**src/rtl/bus_arbiter_if.sv**
```systemverilog
// Bundles the two requester ports, the shared memory port and the status
// outputs of bus_arbiter.
//   master : arbiter view - takes fetch/data requests, drives the memory port
//   slave  : environment view - drives requests and memory responses
// Signal groups: ibus_* (fetch), dbus_* (data), mem_* (shared port),
// flush_i, bus_err_o, stallreq_o.
interface bus_arbiter_if #(
  parameter int unsigned AW = 32,
  parameter int unsigned DW = 32
);
  localparam int unsigned SW = DW / 8;

  logic          ibus_req_i;
  logic [AW-1:0] ibus_addr_i;
  logic [DW-1:0] ibus_data_o;
  logic          ibus_ack_o;

  logic          dbus_req_i;
  logic          dbus_we_i;
  logic [SW-1:0] dbus_sel_i;
  logic [AW-1:0] dbus_addr_i;
  logic [DW-1:0] dbus_wdata_i;
  logic [DW-1:0] dbus_rdata_o;
  logic          dbus_ack_o;

  logic          flush_i;

  logic          mem_cyc_o;
  logic          mem_stb_o;
  logic          mem_we_o;
  logic [SW-1:0] mem_sel_o;
  logic [AW-1:0] mem_addr_o;
  logic [DW-1:0] mem_wdata_o;
  logic [DW-1:0] mem_rdata_i;
  logic          mem_ack_i;

  logic          bus_err_o;
  logic          stallreq_o;

  modport master (
    input  ibus_req_i, ibus_addr_i,
    output ibus_data_o, ibus_ack_o,
    input  dbus_req_i, dbus_we_i, dbus_sel_i, dbus_addr_i, dbus_wdata_i,
    output dbus_rdata_o, dbus_ack_o,
    input  flush_i,
    output mem_cyc_o, mem_stb_o, mem_we_o, mem_sel_o, mem_addr_o, mem_wdata_o,
    input  mem_rdata_i, mem_ack_i,
    output bus_err_o, stallreq_o
  );

  modport slave (
    output ibus_req_i, ibus_addr_i,
    input  ibus_data_o, ibus_ack_o,
    output dbus_req_i, dbus_we_i, dbus_sel_i, dbus_addr_i, dbus_wdata_i,
    input  dbus_rdata_o, dbus_ack_o,
    output flush_i,
    input  mem_cyc_o, mem_stb_o, mem_we_o, mem_sel_o, mem_addr_o, mem_wdata_o,
    output mem_rdata_i, mem_ack_i,
    input  bus_err_o, stallreq_o
  );
endinterface

```
**src/rtl/bus_arbiter.sv**
```systemverilog
// Shares one Wishbone-style memory port between instruction fetch and the
// data path. One access at a time: IDLE grants a requester, IBUS/DBUS hold
// cyc/stb until mem_ack_i or timeout, then a one-cycle ack goes back.
// Ports:
//   clk   - rising-edge clock
//   rst   - asynchronous active-low reset
//   bus   - bus_arbiter_if.master (requesters, memory port, flush, status)
module bus_arbiter #(
  parameter int unsigned AW      = 32,
  parameter int unsigned DW      = 32,
  parameter int unsigned TIMEOUT = 255
) (
  input  logic          clk,
  input  logic          rst,
  bus_arbiter_if.master bus
);
  localparam int unsigned SW = DW / 8;
  localparam int unsigned CW = 16;
  // Abort on the edge that ends the TIMEOUT-th unacknowledged strobe cycle.
  localparam logic [CW-1:0] TO_LAST = CW'(TIMEOUT - 1);

  typedef enum logic [1:0] {
    S_IDLE = 2'd0,
    S_IBUS = 2'd1,
    S_DBUS = 2'd2
  } state_t;

  state_t        state_q;
  logic          cyc_q;
  logic          we_q;
  logic [SW-1:0] sel_q;
  logic [AW-1:0] addr_q;
  logic [DW-1:0] wdata_q;
  logic [DW-1:0] idata_q;
  logic [DW-1:0] drdata_q;
  logic          ibus_ack_q;
  logic          dbus_ack_q;
  logic          err_q;
  logic          drop_q;
  logic          last_data_q;
  logic [CW-1:0] tcnt_q;

  logic ireq_c;
  logic dreq_c;
  logic grant_d_c;
  logic grant_i_c;
  logic done_c;
  logic drop_c;

  // Grant and completion decode. A request being acked this cycle is
  // already served, so it must not win the next grant.
  always_comb begin
    ireq_c    = bus.ibus_req_i & ~ibus_ack_q;
    dreq_c    = bus.dbus_req_i & ~dbus_ack_q;
    grant_d_c = dreq_c & ~(ireq_c & last_data_q);
    grant_i_c = ireq_c & ~grant_d_c;
    done_c    = bus.mem_ack_i | (tcnt_q == TO_LAST);
    drop_c    = (state_q == S_IBUS) & (drop_q | bus.flush_i);
  end

  // Grant state machine with registered bus and requester outputs.
  always_ff @(posedge clk or negedge rst) begin
    if (!rst) begin
      state_q     <= S_IDLE;
      cyc_q       <= 1'b0;
      we_q        <= 1'b0;
      sel_q       <= '0;
      addr_q      <= '0;
      wdata_q     <= '0;
      idata_q     <= '0;
      drdata_q    <= '0;
      ibus_ack_q  <= 1'b0;
      dbus_ack_q  <= 1'b0;
      err_q       <= 1'b0;
      drop_q      <= 1'b0;
      last_data_q <= 1'b0;
      tcnt_q      <= '0;
    end else begin
      ibus_ack_q <= 1'b0;
      dbus_ack_q <= 1'b0;
      err_q      <= 1'b0;
      unique case (state_q)
        S_IDLE: begin
          drop_q <= 1'b0;
          tcnt_q <= '0;
          if (grant_d_c) begin
            state_q <= S_DBUS;
            cyc_q   <= 1'b1;
            we_q    <= bus.dbus_we_i;
            sel_q   <= bus.dbus_sel_i;
            addr_q  <= bus.dbus_addr_i;
            wdata_q <= bus.dbus_wdata_i;
          end else if (grant_i_c) begin
            state_q <= S_IBUS;
            cyc_q   <= 1'b1;
            we_q    <= 1'b0;
            sel_q   <= '1;
            addr_q  <= bus.ibus_addr_i;
          end
        end
        S_IBUS, S_DBUS: begin
          if (done_c) begin
            // Normal ack wins over a coincident timeout; abort returns zero data.
            state_q     <= S_IDLE;
            cyc_q       <= 1'b0;
            drop_q      <= 1'b0;
            last_data_q <= (state_q == S_DBUS);
            err_q       <= ~bus.mem_ack_i;
            if (state_q == S_DBUS) begin
              dbus_ack_q <= 1'b1;
              drdata_q   <= bus.mem_ack_i ? bus.mem_rdata_i : '0;
            end else if (!drop_c) begin
              ibus_ack_q <= 1'b1;
              idata_q    <= bus.mem_ack_i ? bus.mem_rdata_i : '0;
            end
          end else begin
            tcnt_q <= tcnt_q + CW'(1);
            if (drop_c) drop_q <= 1'b1;
          end
        end
        default: begin
          state_q <= S_IDLE;
          cyc_q   <= 1'b0;
        end
      endcase
    end
  end

  assign bus.mem_cyc_o    = cyc_q;
  assign bus.mem_stb_o    = cyc_q;
  assign bus.mem_we_o     = we_q;
  assign bus.mem_sel_o    = sel_q;
  assign bus.mem_addr_o   = addr_q;
  assign bus.mem_wdata_o  = wdata_q;
  assign bus.ibus_data_o  = idata_q;
  assign bus.ibus_ack_o   = ibus_ack_q;
  assign bus.dbus_rdata_o = drdata_q;
  assign bus.dbus_ack_o   = dbus_ack_q;
  assign bus.bus_err_o    = err_q;

  // Stall toward ctrl while any request is still outstanding.
  assign bus.stallreq_o = (bus.ibus_req_i & ~ibus_ack_q) |
                          (bus.dbus_req_i & ~dbus_ack_q);
endmodule

```
**src/flat_wrapper.sv**
```systemverilog
// flat-port wrapper written by rule: the top's interface ports become plain ports
module bus_arbiter_flat 
#(
  parameter int unsigned AW      = 32,
  parameter int unsigned DW      = 32,
  parameter int unsigned TIMEOUT = 255
)
  (clk, rst, bus_ibus_req_i, bus_ibus_addr_i, bus_ibus_data_o, bus_ibus_ack_o, bus_dbus_req_i, bus_dbus_we_i, bus_dbus_sel_i, bus_dbus_addr_i, bus_dbus_wdata_i, bus_dbus_rdata_o, bus_dbus_ack_o, bus_flush_i, bus_mem_cyc_o, bus_mem_stb_o, bus_mem_we_o, bus_mem_sel_o, bus_mem_addr_o, bus_mem_wdata_o, bus_mem_rdata_i, bus_mem_ack_i, bus_bus_err_o, bus_stallreq_o);
  bus_arbiter_if #(.AW(AW), .DW(DW)) bus_i ();
  input  logic clk;
  input  logic rst;
  input wire logic [$bits(bus_i.ibus_req_i)-1:0] bus_ibus_req_i;
  input wire logic [$bits(bus_i.ibus_addr_i)-1:0] bus_ibus_addr_i;
  output wire logic [$bits(bus_i.ibus_data_o)-1:0] bus_ibus_data_o;
  output wire logic [$bits(bus_i.ibus_ack_o)-1:0] bus_ibus_ack_o;
  input wire logic [$bits(bus_i.dbus_req_i)-1:0] bus_dbus_req_i;
  input wire logic [$bits(bus_i.dbus_we_i)-1:0] bus_dbus_we_i;
  input wire logic [$bits(bus_i.dbus_sel_i)-1:0] bus_dbus_sel_i;
  input wire logic [$bits(bus_i.dbus_addr_i)-1:0] bus_dbus_addr_i;
  input wire logic [$bits(bus_i.dbus_wdata_i)-1:0] bus_dbus_wdata_i;
  output wire logic [$bits(bus_i.dbus_rdata_o)-1:0] bus_dbus_rdata_o;
  output wire logic [$bits(bus_i.dbus_ack_o)-1:0] bus_dbus_ack_o;
  input wire logic [$bits(bus_i.flush_i)-1:0] bus_flush_i;
  output wire logic [$bits(bus_i.mem_cyc_o)-1:0] bus_mem_cyc_o;
  output wire logic [$bits(bus_i.mem_stb_o)-1:0] bus_mem_stb_o;
  output wire logic [$bits(bus_i.mem_we_o)-1:0] bus_mem_we_o;
  output wire logic [$bits(bus_i.mem_sel_o)-1:0] bus_mem_sel_o;
  output wire logic [$bits(bus_i.mem_addr_o)-1:0] bus_mem_addr_o;
  output wire logic [$bits(bus_i.mem_wdata_o)-1:0] bus_mem_wdata_o;
  input wire logic [$bits(bus_i.mem_rdata_i)-1:0] bus_mem_rdata_i;
  input wire logic [$bits(bus_i.mem_ack_i)-1:0] bus_mem_ack_i;
  output wire logic [$bits(bus_i.bus_err_o)-1:0] bus_bus_err_o;
  output wire logic [$bits(bus_i.stallreq_o)-1:0] bus_stallreq_o;
  assign bus_i.ibus_req_i = bus_ibus_req_i;
  assign bus_i.ibus_addr_i = bus_ibus_addr_i;
  assign bus_ibus_data_o = bus_i.ibus_data_o;
  assign bus_ibus_ack_o = bus_i.ibus_ack_o;
  assign bus_i.dbus_req_i = bus_dbus_req_i;
  assign bus_i.dbus_we_i = bus_dbus_we_i;
  assign bus_i.dbus_sel_i = bus_dbus_sel_i;
  assign bus_i.dbus_addr_i = bus_dbus_addr_i;
  assign bus_i.dbus_wdata_i = bus_dbus_wdata_i;
  assign bus_dbus_rdata_o = bus_i.dbus_rdata_o;
  assign bus_dbus_ack_o = bus_i.dbus_ack_o;
  assign bus_i.flush_i = bus_flush_i;
  assign bus_mem_cyc_o = bus_i.mem_cyc_o;
  assign bus_mem_stb_o = bus_i.mem_stb_o;
  assign bus_mem_we_o = bus_i.mem_we_o;
  assign bus_mem_sel_o = bus_i.mem_sel_o;
  assign bus_mem_addr_o = bus_i.mem_addr_o;
  assign bus_mem_wdata_o = bus_i.mem_wdata_o;
  assign bus_i.mem_rdata_i = bus_mem_rdata_i;
  assign bus_i.mem_ack_i = bus_mem_ack_i;
  assign bus_bus_err_o = bus_i.bus_err_o;
  assign bus_stallreq_o = bus_i.stallreq_o;
  bus_arbiter #(.AW(AW), .DW(DW), .TIMEOUT(TIMEOUT)) u_core (.clk(clk), .rst(rst), .bus(bus_i));
endmodule
```
**config.mk**
```make
export PLATFORM = asap7
export DESIGN_NAME = bus_arbiter_flat
export DESIGN_NICKNAME = d
export VERILOG_FILES = /design/src/rtl/bus_arbiter_if.sv /design/src/rtl/bus_arbiter.sv /design/src/flat_wrapper.sv
export SDC_FILE = /design/constraint.sdc
export NUM_CORES = 1
export LEC_CHECK = 0
export BUFFER_PORTS_ARGS = -buffer_cell BUFx2_ASAP7_75t_R
export CELL_PAD_IN_SITES_DETAIL_PLACEMENT = 1
export CELL_PAD_IN_SITES_GLOBAL_PLACEMENT = 1
export CORE_MARGIN = 1
export CORE_UTILIZATION = 44
export CORNER = WC
export CTS_CLUSTER_SIZE = 16
export DETAILED_ROUTE_END_ITERATION = 7
export HOLD_SLACK_MARGIN = 6.0
export PLACE_DENSITY = 0.95
export SYNTH_ARGS = -nofsm -noshare
export SYNTH_HDL_FRONTEND = slang
export SYNTH_SLANG_ARGS = --single-unit
```
**constraint.sdc**
```tcl
# times in ps, capacitances in fF
create_clock -name clk -period 990 [get_ports clk]
set_input_delay 49.5 -clock clk [delete_from_list [all_inputs] [get_ports clk]]
set_output_delay 49.5 -clock clk [all_outputs]
set_load 3 [all_outputs]
```
**asap7_excerpts/config.mk**
```make
# Some lines of asap7/config.mk
# The design's config.mk overrides what is set with ?=.
export DONT_USE_CELLS          = *x1p*_ASAP7* *xp*_ASAP7*
export DONT_USE_CELLS          += SDF* ICG*
export IO_PLACER_H             ?= M4
export IO_PLACER_V             ?= M5
export PLACE_DENSITY ?= 0.60
export MIN_ROUTING_LAYER       ?= M2
export MIN_CLK_ROUTING_LAYER   ?= M4
export MAX_ROUTING_LAYER       ?= M7
```
**asap7_excerpts/tech.lef**
```lef
# Some lines of asap7/lef/asap7_tech_1x_201209.lef
LAYER M1
  TYPE ROUTING ;
  DIRECTION VERTICAL ;
  PITCH 0.036 ;
  WIDTH 0.018 ;
END M1
LAYER M2
  TYPE ROUTING ;
  DIRECTION HORIZONTAL ;
  WIDTH 0.018 ;
  PITCH 0.045 0.036 ;
END M2
LAYER M3
  TYPE ROUTING ;
  DIRECTION VERTICAL ;
  PITCH 0.036 ;
  WIDTH 0.018 ;
END M3
LAYER M4
  TYPE ROUTING ;
  DIRECTION HORIZONTAL ;
  PITCH 0.048 ;
  WIDTH 0.024 ;
END M4
LAYER M5
  TYPE ROUTING ;
  DIRECTION VERTICAL ;
  PITCH 0.048 ;
  WIDTH 0.024 ;
END M5
LAYER M6
  TYPE ROUTING ;
  DIRECTION HORIZONTAL ;
  PITCH 0.064 ;
  WIDTH 0.032 ;
END M6
LAYER M7
  TYPE ROUTING ;
  DIRECTION VERTICAL ;
  PITCH 0.064 ;
  WIDTH 0.032 ;
  TYPE ROUTING ;
  DIRECTION VERTICAL ;
END M7
# Some lines of asap7/lef/asap7sc7p5t_28_R_1x_220121a.lef
SITE asap7sc7p5t
  CLASS CORE ;
  SIZE 0.054 BY 0.270 ;
END asap7sc7p5t
```
**asap7_excerpts/setRC.tcl**
```tcl
# Some lines of asap7/setRC.tcl
# kohm/um and fF/um, for estimates until the routed wires are extracted.
set_layer_rc -layer M2 -resistance 4.62311E-02 -capacitance 1.84542E-01
set_layer_rc -layer M3 -resistance 3.63251E-02 -capacitance 1.53955E-01
set_layer_rc -layer M4 -resistance 2.03083E-02 -capacitance 1.89434E-01
set_layer_rc -layer M5 -resistance 1.93005E-02 -capacitance 1.71593E-01
set_layer_rc -layer M6 -resistance 1.18619E-02 -capacitance 1.76146E-01
set_layer_rc -layer M7 -resistance 1.25311E-02 -capacitance 1.47030E-01
set_wire_rc -signal -resistance 3.23151E-02 -capacitance 1.73323E-01
set_wire_rc -clock -resistance 5.13971E-02 -capacitance 1.44549E-01
```
**asap7_excerpts/cells.lib**
```liberty
/* Parts of the Liberty data used for synthesis and timing (excerpt, values as in the source). It
   holds, for a selection of cell families, the type with the most instances after synthesis of run
   1. Some cells of the worst setup path after synthesis of run 1 are included. Delay tables are
   given for some arcs of that path. Where several tables fit an arc's edges, the slowest sets its
   delay; tables that set no delay on this path are left out. Further tables are examples, with
   their first few index points only. Units and nominal conditions, the same in each file, are given
   once. Other cells, attributes and tables are omitted. */
/* asap7/lib/NLDM/asap7sc7p5t_AO_RVT_SS_nldm_211120.lib.gz */
library (asap7sc7p5t_AO_RVT_SS_nldm_211120) {
  delay_model : table_lookup;
  capacitive_load_unit (1,ff);
  leakage_power_unit : "1pW";
  time_unit : "1ps";
  voltage_unit : "1V";
  nom_temperature : 100;
  nom_voltage : 0.63;
  operating_conditions (PVT_0P63V_100C) {
    process : 1;
    temperature : 100;
    voltage : 0.63;
  }
  lu_table_template (delay_template_7x7_x1) {
    variable_1 : input_net_transition;
    variable_2 : total_output_net_capacitance;
  }
  cell (AO32x1_ASAP7_75t_R) {
    area : 0.11664;
    leakage_power () {
      value : 1602.66;
    }
    pin (Y) {
      direction : output;
      function : "(A1 * A2 * A3) + (B1 * B2)";
      max_capacitance : 46.08;
      timing () {
        related_pin : "B1";
        timing_sense : positive_unate;
        timing_type : combinational;
        when : "(A1 * A2 * !A3 * B2)";
        cell_fall (delay_template_7x7_x1) {
          index_1 ("5, 10, 20, 40, 80, 160, 320");
          index_2 ("0.72, 1.44, 2.88, 5.76, 11.52, 23.04, 46.08");
          values ( \
            "42.4077, 47.6531, 56.3543, 71.5265, 100.015, 156, 267.51", \
            "43.5939, 48.8593, 57.5465, 72.7447, 101.227, 157.206, 268.717", \
            "46.2675, 51.5442, 60.2453, 75.4225, 103.915, 159.905, 271.419", \
            "52.4547, 57.7129, 66.4182, 81.6051, 110.09, 166.094, 277.609", \
            "63.6341, 69.0472, 77.8756, 93.0888, 121.569, 177.592, 289.085", \
            "79.5683, 85.2934, 94.5425, 110.24, 139.163, 195.131, 306.596", \
            "100.477, 106.765, 116.512, 132.692, 161.716, 218.307, 329.899" \
          );
        }
      }
    }
    pin (A1) {
      direction : input;
      capacitance : 0.466978;
    }
    pin (A2) {
      direction : input;
      capacitance : 0.382854;
    }
    pin (A3) {
      direction : input;
      capacitance : 0.431154;
    }
    pin (B1) {
      direction : input;
      capacitance : 0.415392;
    }
    pin (B2) {
      direction : input;
      capacitance : 0.373094;
    }
  }
}
/* asap7/lib/NLDM/asap7sc7p5t_INVBUF_RVT_SS_nldm_220122.lib.gz */
library (asap7sc7p5t_INVBUF_RVT_SS_nldm_211120) {
  lu_table_template (delay_template_7x7_x1) {
    variable_1 : input_net_transition;
    variable_2 : total_output_net_capacitance;
  }
  cell (BUFx2_ASAP7_75t_R) {
    area : 0.0729;
    leakage_power () {
      value : 1885.9;
    }
    pin (Y) {
      direction : output;
      function : "A";
      max_capacitance : 92.16;
    }
    pin (A) {
      direction : input;
      capacitance : 0.5065;
    }
  }
  cell (BUFx3_ASAP7_75t_R) {
    area : 0.08748;
    pin (Y) {
      direction : output;
      function : "A";
      max_capacitance : 92.16;
      timing () {
        related_pin : "A";
        timing_sense : positive_unate;
        timing_type : combinational;
        cell_fall (delay_template_7x7_x1) {
          index_1 ("5, 10, 20, 40, 80, 160, 320");
          index_2 ("1.44, 2.88, 5.76, 11.52, 23.04, 46.08, 92.16");
          values ( \
            "24.8193, 28.1881, 33.8516, 43.8214, 62.7618, 100.097, 174.548", \
            "26.432, 29.8185, 35.4588, 45.4512, 64.3912, 101.754, 176.216", \
            "30.0864, 33.4763, 39.1304, 49.1311, 68.0859, 105.434, 179.877", \
            "37.0392, 40.4033, 46.0787, 56.0753, 74.8951, 112.239, 186.67", \
            "47.6339, 51.3206, 57.2445, 67.4644, 86.3942, 123.388, 197.774", \
            "61.529, 65.5229, 72.0153, 82.5057, 101.724, 138.992, 212.794", \
            "79.2514, 83.8899, 91.0093, 102.165, 121.673, 158.937, 233.361" \
          );
        }
      }
    }
    pin (A) {
      direction : input;
      capacitance : 0.587707;
    }
  }
  cell (INVx1_ASAP7_75t_R) {
    area : 0.04374;
    leakage_power () {
      value : 707.158;
    }
    pin (Y) {
      direction : output;
      function : "!A";
      max_capacitance : 46.08;
    }
    pin (A) {
      direction : input;
      capacitance : 0.578766;
    }
  }
}
/* asap7/lib/NLDM/asap7sc7p5t_SEQ_RVT_SS_nldm_220123.lib */
library (asap7sc7p5t_SEQ_RVT_SS_nldm_220123) {
  power_lut_template (passive_power_template_7x1) {
    variable_1 : input_transition_time;
  }
  cell (DFFASRHQNx1_ASAP7_75t_R) {
    area : 0.37908;
    leakage_power () {
      value : 4004.39;
    }
    pin (QN) {
      direction : output;
      function : "IQN";
      max_capacitance : 46.08;
    }
    pin (CLK) {
      direction : input;
      capacitance : 0.433982;
      internal_power () {
        when : "(!D * !RESETN * !SETN * !QN)";
        rise_power (passive_power_template_7x1) {
          index_1 ("5, 10, 20");
          values ( \
            "0.212268, 0.210696, 0.208206" \
          );
        }
      }
    }
    pin (D) {
      direction : input;
      capacitance : 0.527811;
    }
    pin (RESETN) {
      direction : input;
      capacitance : 0.704025;
    }
    pin (SETN) {
      direction : input;
      capacitance : 1.02641;
    }
    ff (IQN,IQNN) {
      clear : "!SETN";
      clocked_on : "CLK";
      next_state : "!D";
      preset : "!RESETN";
    }
  }
}
/* asap7/lib/NLDM/asap7sc7p5t_SIMPLE_RVT_SS_nldm_211120.lib.gz */
library (asap7sc7p5t_SIMPLE_RVT_SS_nldm_211120) {
  lu_table_template (delay_template_7x7_x1) {
    variable_1 : input_net_transition;
    variable_2 : total_output_net_capacitance;
  }
  cell (OR4x1_ASAP7_75t_R) {
    area : 0.10206;
    pin (Y) {
      direction : output;
      function : "(A) + (B) + (C) + (D)";
      max_capacitance : 46.08;
      timing () {
        related_pin : "B";
        timing_sense : positive_unate;
        timing_type : combinational;
        cell_fall (delay_template_7x7_x1) {
          index_1 ("5, 10, 20, 40, 80, 160, 320");
          index_2 ("0.72, 1.44, 2.88, 5.76, 11.52, 23.04, 46.08");
          values ( \
            "53.5933, 59.8954, 70.001, 86.7188, 116.28, 172.637, 284.142", \
            "54.46, 60.7786, 70.8689, 87.5914, 117.189, 173.514, 285.011", \
            "56.2461, 62.5703, 72.6589, 89.3761, 118.943, 175.312, 286.807", \
            "60.2463, 66.5584, 76.6712, 93.4106, 122.963, 179.326, 290.829", \
            "68.0551, 74.5163, 84.7357, 101.497, 131.176, 187.468, 298.966", \
            "79.5323, 86.1476, 96.8014, 114.194, 144.554, 201.183, 312.567", \
            "98.5122, 105.698, 116.668, 134.674, 165.344, 222.549, 334.694" \
          );
        }
      }
    }
    pin (A) {
      direction : input;
      capacitance : 0.553988;
    }
    pin (B) {
      direction : input;
      capacitance : 0.50988;
    }
    pin (C) {
      direction : input;
      capacitance : 0.505853;
    }
    pin (D) {
      direction : input;
      capacitance : 0.524946;
    }
  }
}
```
* After elaboration in Yosys (flattened, before gate mapping)
Index checks and enable logic that the tools add are counted. Widths: inputs -> output; s select.
Storage, ports and cells: bits in registers 157, bits of input ports 139, logic and storage cells 79, output and inout port bits 139
Cells by class: bitwise gates (word level) 16, $add $sub $neg 1, reductions and logical operators 12, equality and inequality tests 7, muxes and demuxes 29
Operator list (count):
- $mux 32 | 3
- $pmux 16 s2 | 1
- $add 16x1->16 const B | 1
- $eq 16x8->1 const B | 1
- $mux 1 | 16
- $mux 16 | 1
- $reduce_and 2->1 | 6
- $mux 4 | 2
- $not 1->1 | 7
- $and 1x1->1 | 6
- $mux 2 | 3
- $ne 3x1->1 const B | 2
- $pmux 1 s2 | 2
- $pmux 2 s2 | 1
- $reduce_and 4->1 | 1
- $reduce_bool 2->1 | 2
- $or 1x1->1 | 3
- $reduce_and 3->1 | 1
- $eq 2x1->1 const B | 1
- $eq 2x2->1 const B | 1
- $logic_not 2->1 | 1
- $ne 2x1->1 const B | 1
- $ne 2x2->1 const B | 1
- $reduce_or 2->1 | 1

* Longest topological paths before layout
Gate-level depths: netlist of run 1.
depth in word-level cells 10, depth in mapped cells 9

* Worst setup path before layout of run 1
OpenSTA, ideal clock, no wires.
path type register to register, from register u_core.tcnt_q[5], to register u_core.idata_q[22] (netlist: u_core.bus.ibus_data_o[22]), cell stages (with the launch flop) 10, path buffers 4, arrival time 466.4 ps, data required time 978.8 ps, path slack 512.4 ps, path through DFFASRHQNx1 OR4x1 BUFx3 NOR3x1 AO21x1 BUFx3 NAND2x1 BUFx2 AO32x1 BUFx2
Between the ends: word-level cells in the longest chain between the ends 3
RTL lines:
- start, declared | RTL line bus_arbiter.sv:41 | logic [CW-1:0] tcnt_q;
- start signal, assigned | RTL line bus_arbiter.sv:117 | tcnt_q <= tcnt_q + CW'(1);
- $eq 16x8->1 | RTL line bus_arbiter.sv:57 | done_c = bus.mem_ack_i | (tcnt_q == TO_LAST);
- $or 1x1->1 | RTL line bus_arbiter.sv:57
- $reduce_and 4->1 (no line)
- end signal, assigned | RTL line bus_arbiter.sv:114 | idata_q <= bus.mem_ack_i ? bus.mem_rdata_i : '0;
- end, declared | RTL line bus_arbiter.sv:34 | logic [DW-1:0] idata_q;
No other way between the ends. A chain may end at the register's enable or synchronous reset.

* Worst setup path after layout of run 1
from register u_core.state_q[0], to register u_core.idata_q[14] (netlist: u_core.bus.ibus_data_o[14])
Between the ends: word-level cells in the longest chain between the ends 4
RTL lines:
- start, declared | RTL line bus_arbiter.sv:28 | state_t state_q;
- start signal, assigned | RTL line bus_arbiter.sv:64 | state_q <= S_IDLE;
- start signal, assigned | RTL line bus_arbiter.sv:87 | state_q <= S_DBUS;
- start signal, assigned | RTL line bus_arbiter.sv:94 | state_q <= S_IBUS;
- $eq 2x1->1 | RTL line bus_arbiter.sv:58, bus_arbiter.sv:82
- $and 1x1->1 | RTL line bus_arbiter.sv:58 | drop_c = (state_q == S_IBUS) & (drop_q | bus.flush_i);
- $not 1->1 (no line)
- $reduce_and 4->1 (no line) (*)
Every way passes the cells marked *; elsewhere a longest branch is shown, timed or not.

* Cells and area after synthesis of run 1, for the excerpt's cell types
Cells by type:
- INVx1 | count 191, area 8.354 µm²
- DFFASRHQNx1 | count 157, area 59.516 µm²
- BUFx2 | count 110, area 8.019 µm²
- AO32x1 | count 67, area 7.815 µm²
- OR4x1 | count 7, area 0.714 µm²
- BUFx3 | count 2, area 0.175 µm²
- types not in the excerpt (24) | count 265, area 27.090 µm²
- all cells | count 799, area 111.683 µm²

* Slew, load and delay along the worst setup path after synthesis of run 1
OpenSTA, ideal clock, no wires.
Start of the path: path type register to register, clock arrival at the launching flip-flop 0.0 ps
Arc by arc:
- DFFASRHQNx1 | timing arc CLK to QN, edge in and out rise to fall, input slew 0.0 ps, fanout 6, load capacitance 3.38 fF, arc delay 105.6 ps, arrival at the output 105.6 ps
- OR4x1 | timing arc B to Y, edge in and out fall to fall, input slew 64.8 ps, fanout 1, load capacitance 0.59 fF, arc delay 63.9 ps, arrival at the output 169.5 ps
- BUFx3 | timing arc A to Y, edge in and out fall to fall, input slew 21.9 ps, fanout 7, load capacitance 5.40 fF, arc delay 39.1 ps, arrival at the output 208.6 ps
- NOR3x1 | timing arc C to Y, edge in and out fall to rise, input slew 25.3 ps, fanout 4, load capacitance 2.77 fF, arc delay 36.3 ps, arrival at the output 244.9 ps
- AO21x1 | timing arc A2 to Y, edge in and out rise to rise, input slew 52.3 ps, fanout 1, load capacitance 0.59 fF, arc delay 36.1 ps, arrival at the output 281.0 ps
- BUFx3 | timing arc A to Y, edge in and out rise to rise, input slew 16.8 ps, fanout 6, load capacitance 4.80 fF, arc delay 34.1 ps, arrival at the output 315.2 ps
- NAND2x1 | timing arc A to Y, edge in and out rise to fall, input slew 29.0 ps, fanout 6, load capacitance 2.76 fF, arc delay 26.3 ps, arrival at the output 341.5 ps
- BUFx2 | timing arc A to Y, edge in and out fall to fall, input slew 40.4 ps, fanout 10, load capacitance 4.31 fF, arc delay 48.7 ps, arrival at the output 390.2 ps
- AO32x1 | timing arc B1 to Y, edge in and out fall to fall, input slew 29.0 ps, fanout 1, load capacitance 0.51 fF, arc delay 47.5 ps, arrival at the output 437.6 ps
- BUFx2 | timing arc A to Y, edge in and out fall to fall, input slew 16.6 ps, fanout 1, load capacitance 0.52 fF, arc delay 28.8 ps, arrival at the output 466.4 ps
End of the path: arrival time 466.4 ps, data required time 978.8 ps, path slack 512.4 ps

==> run summary, run 1 <==
WL final -> 4329 um
Worst path slowest cell -> DFFASRHQNx1
Worst Setup Path Type -> reg -> reg
Final TNS setup -> 0 ps
Yosys warns -> 1
FILL cells -> 2,001
Gpl congestion -> 0.5589
Pwr Density -> 5291 mW/mm^2
Post-synthesis xor/xnor area fraction -> 0.2872%
Worst-Margin Slew -> 247.0 ps
Hold_buf cts -> 256
FF+latch count, synth -> 157
IO buf count -> 277
Commonest non-fill, non-tap cell in the layout -> BUFx2
M2 Usage GRT -> 31.39%
Peak supply drop -> 2438 uV
Root buffer cell -> BUFx4
CTS sink count -> 157
Mapped Area -> 111.7 um^2
Async SR Flop Fraction -> 100.0%
Nets -> 1,543
Most frequent cells in the layout -> BUFx2 (539), INVx1 (191), DFFASRHQNx1 (157), TIEHIx1 (157), AO32x1 (67)
Core box area -> 248.6 um^2
Register area share after synthesis -> 53.29%
Crit. End Element -> register
Simple-Gate Fraction of Synth Area -> 9.517%
CTS tree -> built
Lkg Pwr -> 1474 nW
Share of cells above drive strength 1 -> 44.88%
RSZ-0062 raised after global routing -> false
Critical path buffers and inverters -> 4
Achievable frequency -> 1538 MHz
Fin crit period -> 650.4 ps
Drt via density -> 7.083
Final Util -> 64.08%
CTS H-tree depth -> 4
Pin count of the biggest net entering global routing -> 85
Worst EP required -> 1085 ps
Average size of a mapped cell -> 0.1398 um^2
Detailed Place HPWL -> 2182 um
Arr. time, crit path -> 746 ps
First-pass GRT wire length -> 5949 um
Pre-antenna DRT Iters -> 4
Adder-Cell Fraction of Synth Area -> 0.2350%
Most Crowded Layer GR -> M3
Status -> finished clean
Largest family of logic cells by synthesized area -> compound AO/OA/AOI/OAI gates
Die Y -> 17.93 um
Row count -> 58
Clk slew on worst S/H paths -> 29 ps
Max Cap Viol -> 0
Final Hold Fails -> 0
GR M3 Demand/Resource -> 32.03%
Worst-skew pair later-pin latency -> 128 ps
Post-route ant nets -> 0
Initial Utilization -> 44.92%
Area Overhead vs Synth -> 42.65%
Worst hold-check path type -> in -> reg
Synthesized instance count -> 799
Chip width -> 17.93 um
Delay-heaviest family, CP -> buffers and inverters
Fin crit share -> 65.70%
DR iter-0 viols -> 331
Inserted Diodes -> 0
Ports -> 278
Cell Chain, Critical Path -> INVx1, AND4x1, BUFx2, NAND2x1, BUFx2, AO32x1, BUFx2
Via count -> 10,860
Num CTS Buffers -> 17
CP peak stage delay -> 155 ps
Hold Slack -> 7.470 ps
Final Max Slew Viols -> 0
Startpoint types -> register
Post-CTS Setup Inserts -> 0
Synth unique cells -> 30
DIE AREA -> 321.5 um^2
Gr usage total -> 14.78%
Cell mode on critical path -> BUFx2
Grt ovf -> 0
M4 usage -> 6.089%
Maximum fanout along the worst path -> 33
DRC violations left -> 0
Maximum root-to-sink buffer count -> 2
Ys flop type -> DFFASRHQNx1
Slew HR -> 22.82%
Setup violators final -> 0
Post-synthesis compound-gate area fraction -> 21.55%
Routed wire length per instance -> 2.824 um
Vias in the first global route -> 9,955
Setup Skew -> 12.10 ps
logic make-up after synthesis:
family | Yosys count
AOI/OAI and AO/OA | 215
other | 1
xor gates and xnor gates | 2
DFF | 157
and+or+nand+nor | 117
buffers and inverters | 305
adders and majority gates | 2
worst paths after layout:
| path | slack [ps] | startpoint | to | cells after the start |
|---|---|---|---|---|
| worst max-delay path | 340 | u_core.state_q[0] | u_core.bus.ibus_data_o[14] | 7 |
| worst min-delay path | 7 | bus_mem_rdata_i[12] | u_core.bus.ibus_data_o[12] | 4 |
| worst max register to register | 340 | u_core.state_q[0] | u_core.bus.ibus_data_o[14] | 7 |
| worst min register to register | 83 | u_core.bus.mem_addr_o[27] | u_core.bus.mem_addr_o[27] | 1 |
| max in group asynchronous | 880 | rst | u_core.bus.dbus_ack_o | 4 |
| min in group asynchronous | 13 | rst | u_core.bus.ibus_data_o[12] | 4 |
metal layers:
layer | share of wire, % | routed length [um]
M2 | 29 | 1276
M6 | 0 | 0
M4 | 15 | 658
M3 | 52 | 2246
M7 | 0 | 0
M5 | 3.4 | 147
sequential cells by signal, indices dropped and copies added (netlist names):
name and flops:
u_core.bus.mem_we_o 1, u_core.bus.mem_wdata_o 32, u_core.bus.mem_sel_o 4, u_core.tcnt_q 16, u_core.bus.dbus_rdata_o 32, u_core.bus.mem_cyc_o 1
u_core.bus.ibus_ack_o 1, u_core.drop_q 1, u_core.bus.dbus_ack_o 1, u_core.bus.bus_err_o 1, u_core.last_data_q 1, u_core.bus.ibus_data_o 32
u_core.state_q 2, u_core.bus.mem_addr_o 32
synth_stat cells (3+ instances only):
master / instances / area share (%)
AND2x2: 10 / 0.78
AND3x1: 3 / 0.23
AO21x1: 48 / 3.8
AO32x1: 67 / 7.0
AOI21x1: 38 / 4.0
AOI22x1: 6 / 0.78
BUFx2: 110 / 7.2
DFFASRHQNx1: 157 / 53
INVx1: 191 / 7.5
NAND2x1: 43 / 3.4
NOR2x1: 35 / 2.7
OA211x2: 33 / 3.4
OA21x2: 11 / 1.0
OAI21x1: 4 / 0.42
OR3x1: 9 / 0.70
OR4x1: 7 / 0.64
OR5x1: 3 / 0.31
final cells by class:
| cell class | instances | area (um^2) | area share [%] |
|---|---|---|---|
| tap | 116 | 3.383 | 2.123 |
| tie | 157 | 6.867 | 4.310 |
| sequential | 157 | 59.52 | 37.36 |
| multi-input combinational | 336 | 35.28 | 22.15 |
| timing repair buffer | 544 | 39.92 | 25.06 |
| clock buffer | 18 | 3.441 | 2.160 |
| inverter | 191 | 8.354 | 5.244 |
| clock inverter | 14 | 2.552 | 1.602 |
where the power goes:
group	internal (W)	leakage [nW]	switching [W]	total, W
combinational	0.000183	1010	0.000243	0.000427
clock	0.0000643	97.0	0.0000681	0.000132
sequential	0.000237	362	0.0000461	0.000283
total	0.000484	1470	0.000357	0.000843
stage by stage:
stage	total power (W)	area, um^2	cells	worst slack [ps]
final	0.0008429	159.3	1533	339.6
after global routing	0.0008634	159.3	1533	326.3
after CTS	0.0008112	159.2	1531	361.5
after detailed placement	0.0006360	134.4	1243	390.5
after global placement	0.0006260	134.4	1243	405.1
after floorplan	0.0005607	118.5	955	512.4
worst register-to-register path, delay by kind of cell (launching register included):
kind                   cells  stage delay (ps)
and+or+nand+nor            2              140
buffers and inverters      4              262
AOI/OAI and AO/OA          1               62
DFF                        1              155
Note: power is estimated with default switching activity, not from simulation.
==> inputs of run 2 (changes only) <==
Settings changed: CORE_UTILIZATION 44 to 41, PLACE_DENSITY 0.95 to 0.93.
Clock period 990 ps to 606 ps, I/O delays scaled along.
==> run summary, run 2 (synthesized netlist as in run 1, its figures left out) <==
Achievable frequency -> 1758 MHz (was 1538 MHz)
Hold_buf cts -> 259 (was 256)
Root buffer cell -> BUFx4 (unchanged)
Worst-Margin Slew -> 237.8 ps (was 247.0 ps)
Reg2reg path depth -> 7 (unchanged)
First-pass GRT wire length -> 5905 um (was 5949 um)
Via count -> 11,250 (was 10,860)
Status -> finished clean (unchanged)
Final Cell Area -> 168.7 um^2 (was 159.3 um^2)
Final Util -> 63.22% (was 64.08%)
Core box area -> 266.8 um^2 (was 248.6 um^2)
Maximum root-to-sink buffer count -> 2 (unchanged)
CTS tree -> built (unchanged)
Nets -> 1,669 (was 1,543)
Setup slack, reg-to-reg -> 37 ps (was 340 ps)
Pre-antenna DRT Iters -> 4 (unchanged)
CTS sink count -> 157 (unchanged)
Num CTS Buffers -> 17 (unchanged)
Pwr Density -> 8570 mW/mm^2 (was 5291 mW/mm^2)
IO buf count -> 277 (unchanged)
CTS H-tree depth -> 4 (unchanged)
Clk slew on worst S/H paths -> 27 ps (was 29 ps)
DIE AREA -> 342.4 um^2 (was 321.5 um^2)
RR Endpoint -> u_core.bus.ibus_data_o[3] (was u_core.bus.ibus_data_o[14])
Drt via density -> 6.762 (was 7.083)
Gr usage total -> 13.79% (was 14.78%)
Placed Area -> 135.3 um^2 (was 134.4 um^2)
Hold Slack -> 12.01 ps (was 7.470 ps)
WL final -> 4589 um (was 4329 um)
Final Hold Fails -> 0 (unchanged)
Row count -> 60 (was 58)
Share of cells above drive strength 1 -> 49.38% (was 44.88%)
Most Crowded Layer GR -> M3 (unchanged)
Lkg Pwr -> 1613 nW (was 1474 nW)
Setup violators final -> 0 (unchanged)
Setup Skew -> 8.657 ps (was 12.10 ps)
Slew HR -> 25.69% (was 22.82%)
M4 usage -> 5.854% (was 6.089%)
Worst Setup SP -> u_core.tcnt_q[12] (was u_core.state_q[0])
Routed wire length per instance -> 2.759 um (was 2.824 um)
Max Cap Viol -> 0 (unchanged)
Pin count of the biggest net entering global routing -> 73 (was 85)
Grt ovf -> 0 (unchanged)
M2 Usage GRT -> 26.92% (was 31.39%)
Crit. End Element -> register (unchanged)
Fin crit share -> 93.85% (was 65.70%)
Initial Utilization -> 41.86% (was 44.92%)
Ports -> 278 (unchanged)
Place WS -> 87.45 ps (was 390.5 ps)
Final TNS setup -> 0 ps (unchanged)
Most frequent cells in the layout -> BUFx2 (660), INVx1 (191), DFFASRHQNx1 (157), TIEHIx1 (157), AO32x1 (67) (was BUFx2 (539), INVx1 (191), DFFASRHQNx1 (157), TIEHIx1 (157), AO32x1 (67))
Chip width -> 18.50 um (was 17.93 um)
Worst hold-check path type -> in -> async (was in -> reg)
Startpoint types -> register (unchanged)
Final Max Slew Viols -> 0 (unchanged)
Peak supply drop -> 5003 uV (was 2438 uV)
Worst Setup Path Type -> reg -> reg (unchanged)
Inserted Diodes -> 0 (unchanged)
Fin crit period -> 568.7 ps (was 650.4 ps)
Gpl congestion -> 0.5428 (was 0.5589)
Fin worst setup slack -> 37.28 ps (was 339.6 ps)
Vias in the first global route -> 10,060 (was 9,955)
GR M3 Demand/Resource -> 30.76% (was 32.03%)
DR iter-0 viols -> 325 (was 331)
DRC violations left -> 0 (unchanged)
Die Y -> 18.50 um (was 17.93 um)
RSZ-0062 raised after global routing -> false (unchanged)
Maximum fanout along the worst path -> 33 (unchanged)
Worst EP required -> 698 ps (was 1085 ps)
Detailed Place HPWL -> 2183 um (was 2182 um)
Area Overhead vs Synth -> 51.03% (was 42.65%)
Post-route ant nets -> 0 (unchanged)
Commonest non-fill, non-tap cell in the layout -> BUFx2 (unchanged)
Arr. time, crit path -> 661 ps (was 746 ps)
FILL cells -> 2,151 (was 2,001)
R2R Path Start -> u_core.tcnt_q[12] (was u_core.state_q[0])
Worst-skew pair later-pin latency -> 124 ps (was 128 ps)
Post-CTS Setup Inserts -> 0 (unchanged)
==> run 2: changes by cell type in the layout (fill, tap and decap cells not counted), sizes merged <==
cell / previous run / this run
CKINVDC: 5 / 4
BUF: 562 / 689
==> run 2: final cells by class <==
cell class	instances	area [um^2]	area share, %
multi-input combinational	336	35.28	20.92
clock buffer	19	3.616	2.144
clock inverter	13	2.129	1.262
tie	157	6.867	4.071
tap	120	3.499	2.075
timing repair buffer	670	49.41	29.29
sequential	157	59.52	35.28
inverter	191	8.354	4.953
==> run 2: critical path: stages, from the launching register on <==
cell,delay [ps]
DFFASRHQNx1,125
AND4x1,45
AND5x1,49
AO21x1,65
NAND2x1,33
BUFx2,94
AO32x1,75
BUFx2,33
==> run 2: worst max path at each step <==
stage | endpoint | slack (ps) | cells past startpoint
floorplan | u_core.bus.ibus_data_o[22] | 128 | 9
global placement | u_core.bus.ibus_data_o[18] | 100 | 6
detailed placement | u_core.bus.dbus_rdata_o[3] | 87 | 6
CTS | u_core.bus.ibus_data_o[3] | 56 | 7
global route | u_core.bus.ibus_data_o[3] | 26 | 7
finish | u_core.bus.ibus_data_o[3] | 37 | 7
==> run 2: stage by stage <==
stage	power [W]	instances
finish	0.001445	1663
floorplan	0.0009155	955
CTS	0.001332	1545
global route	0.001483	1663
global placement	0.001027	1254
detailed placement	0.001043	1254
==> run 2: routing by layer <==
layer,wire (um),share of wire (%)
M7,0,0
M2,1303,28
M6,0,0
M5,183,4.0
M3,2446,53
M4,656,14
==> run 2: power breakdown <==
part | switching [W] | leakage (nW) | total, W | internal (W)
Combinational | 0.000419 | 1160 | 0.000770 | 0.000350
Clock | 0.000107 | 95.3 | 0.000213 | 0.000107
Sequential | 0.0000747 | 362 | 0.000462 | 0.000387
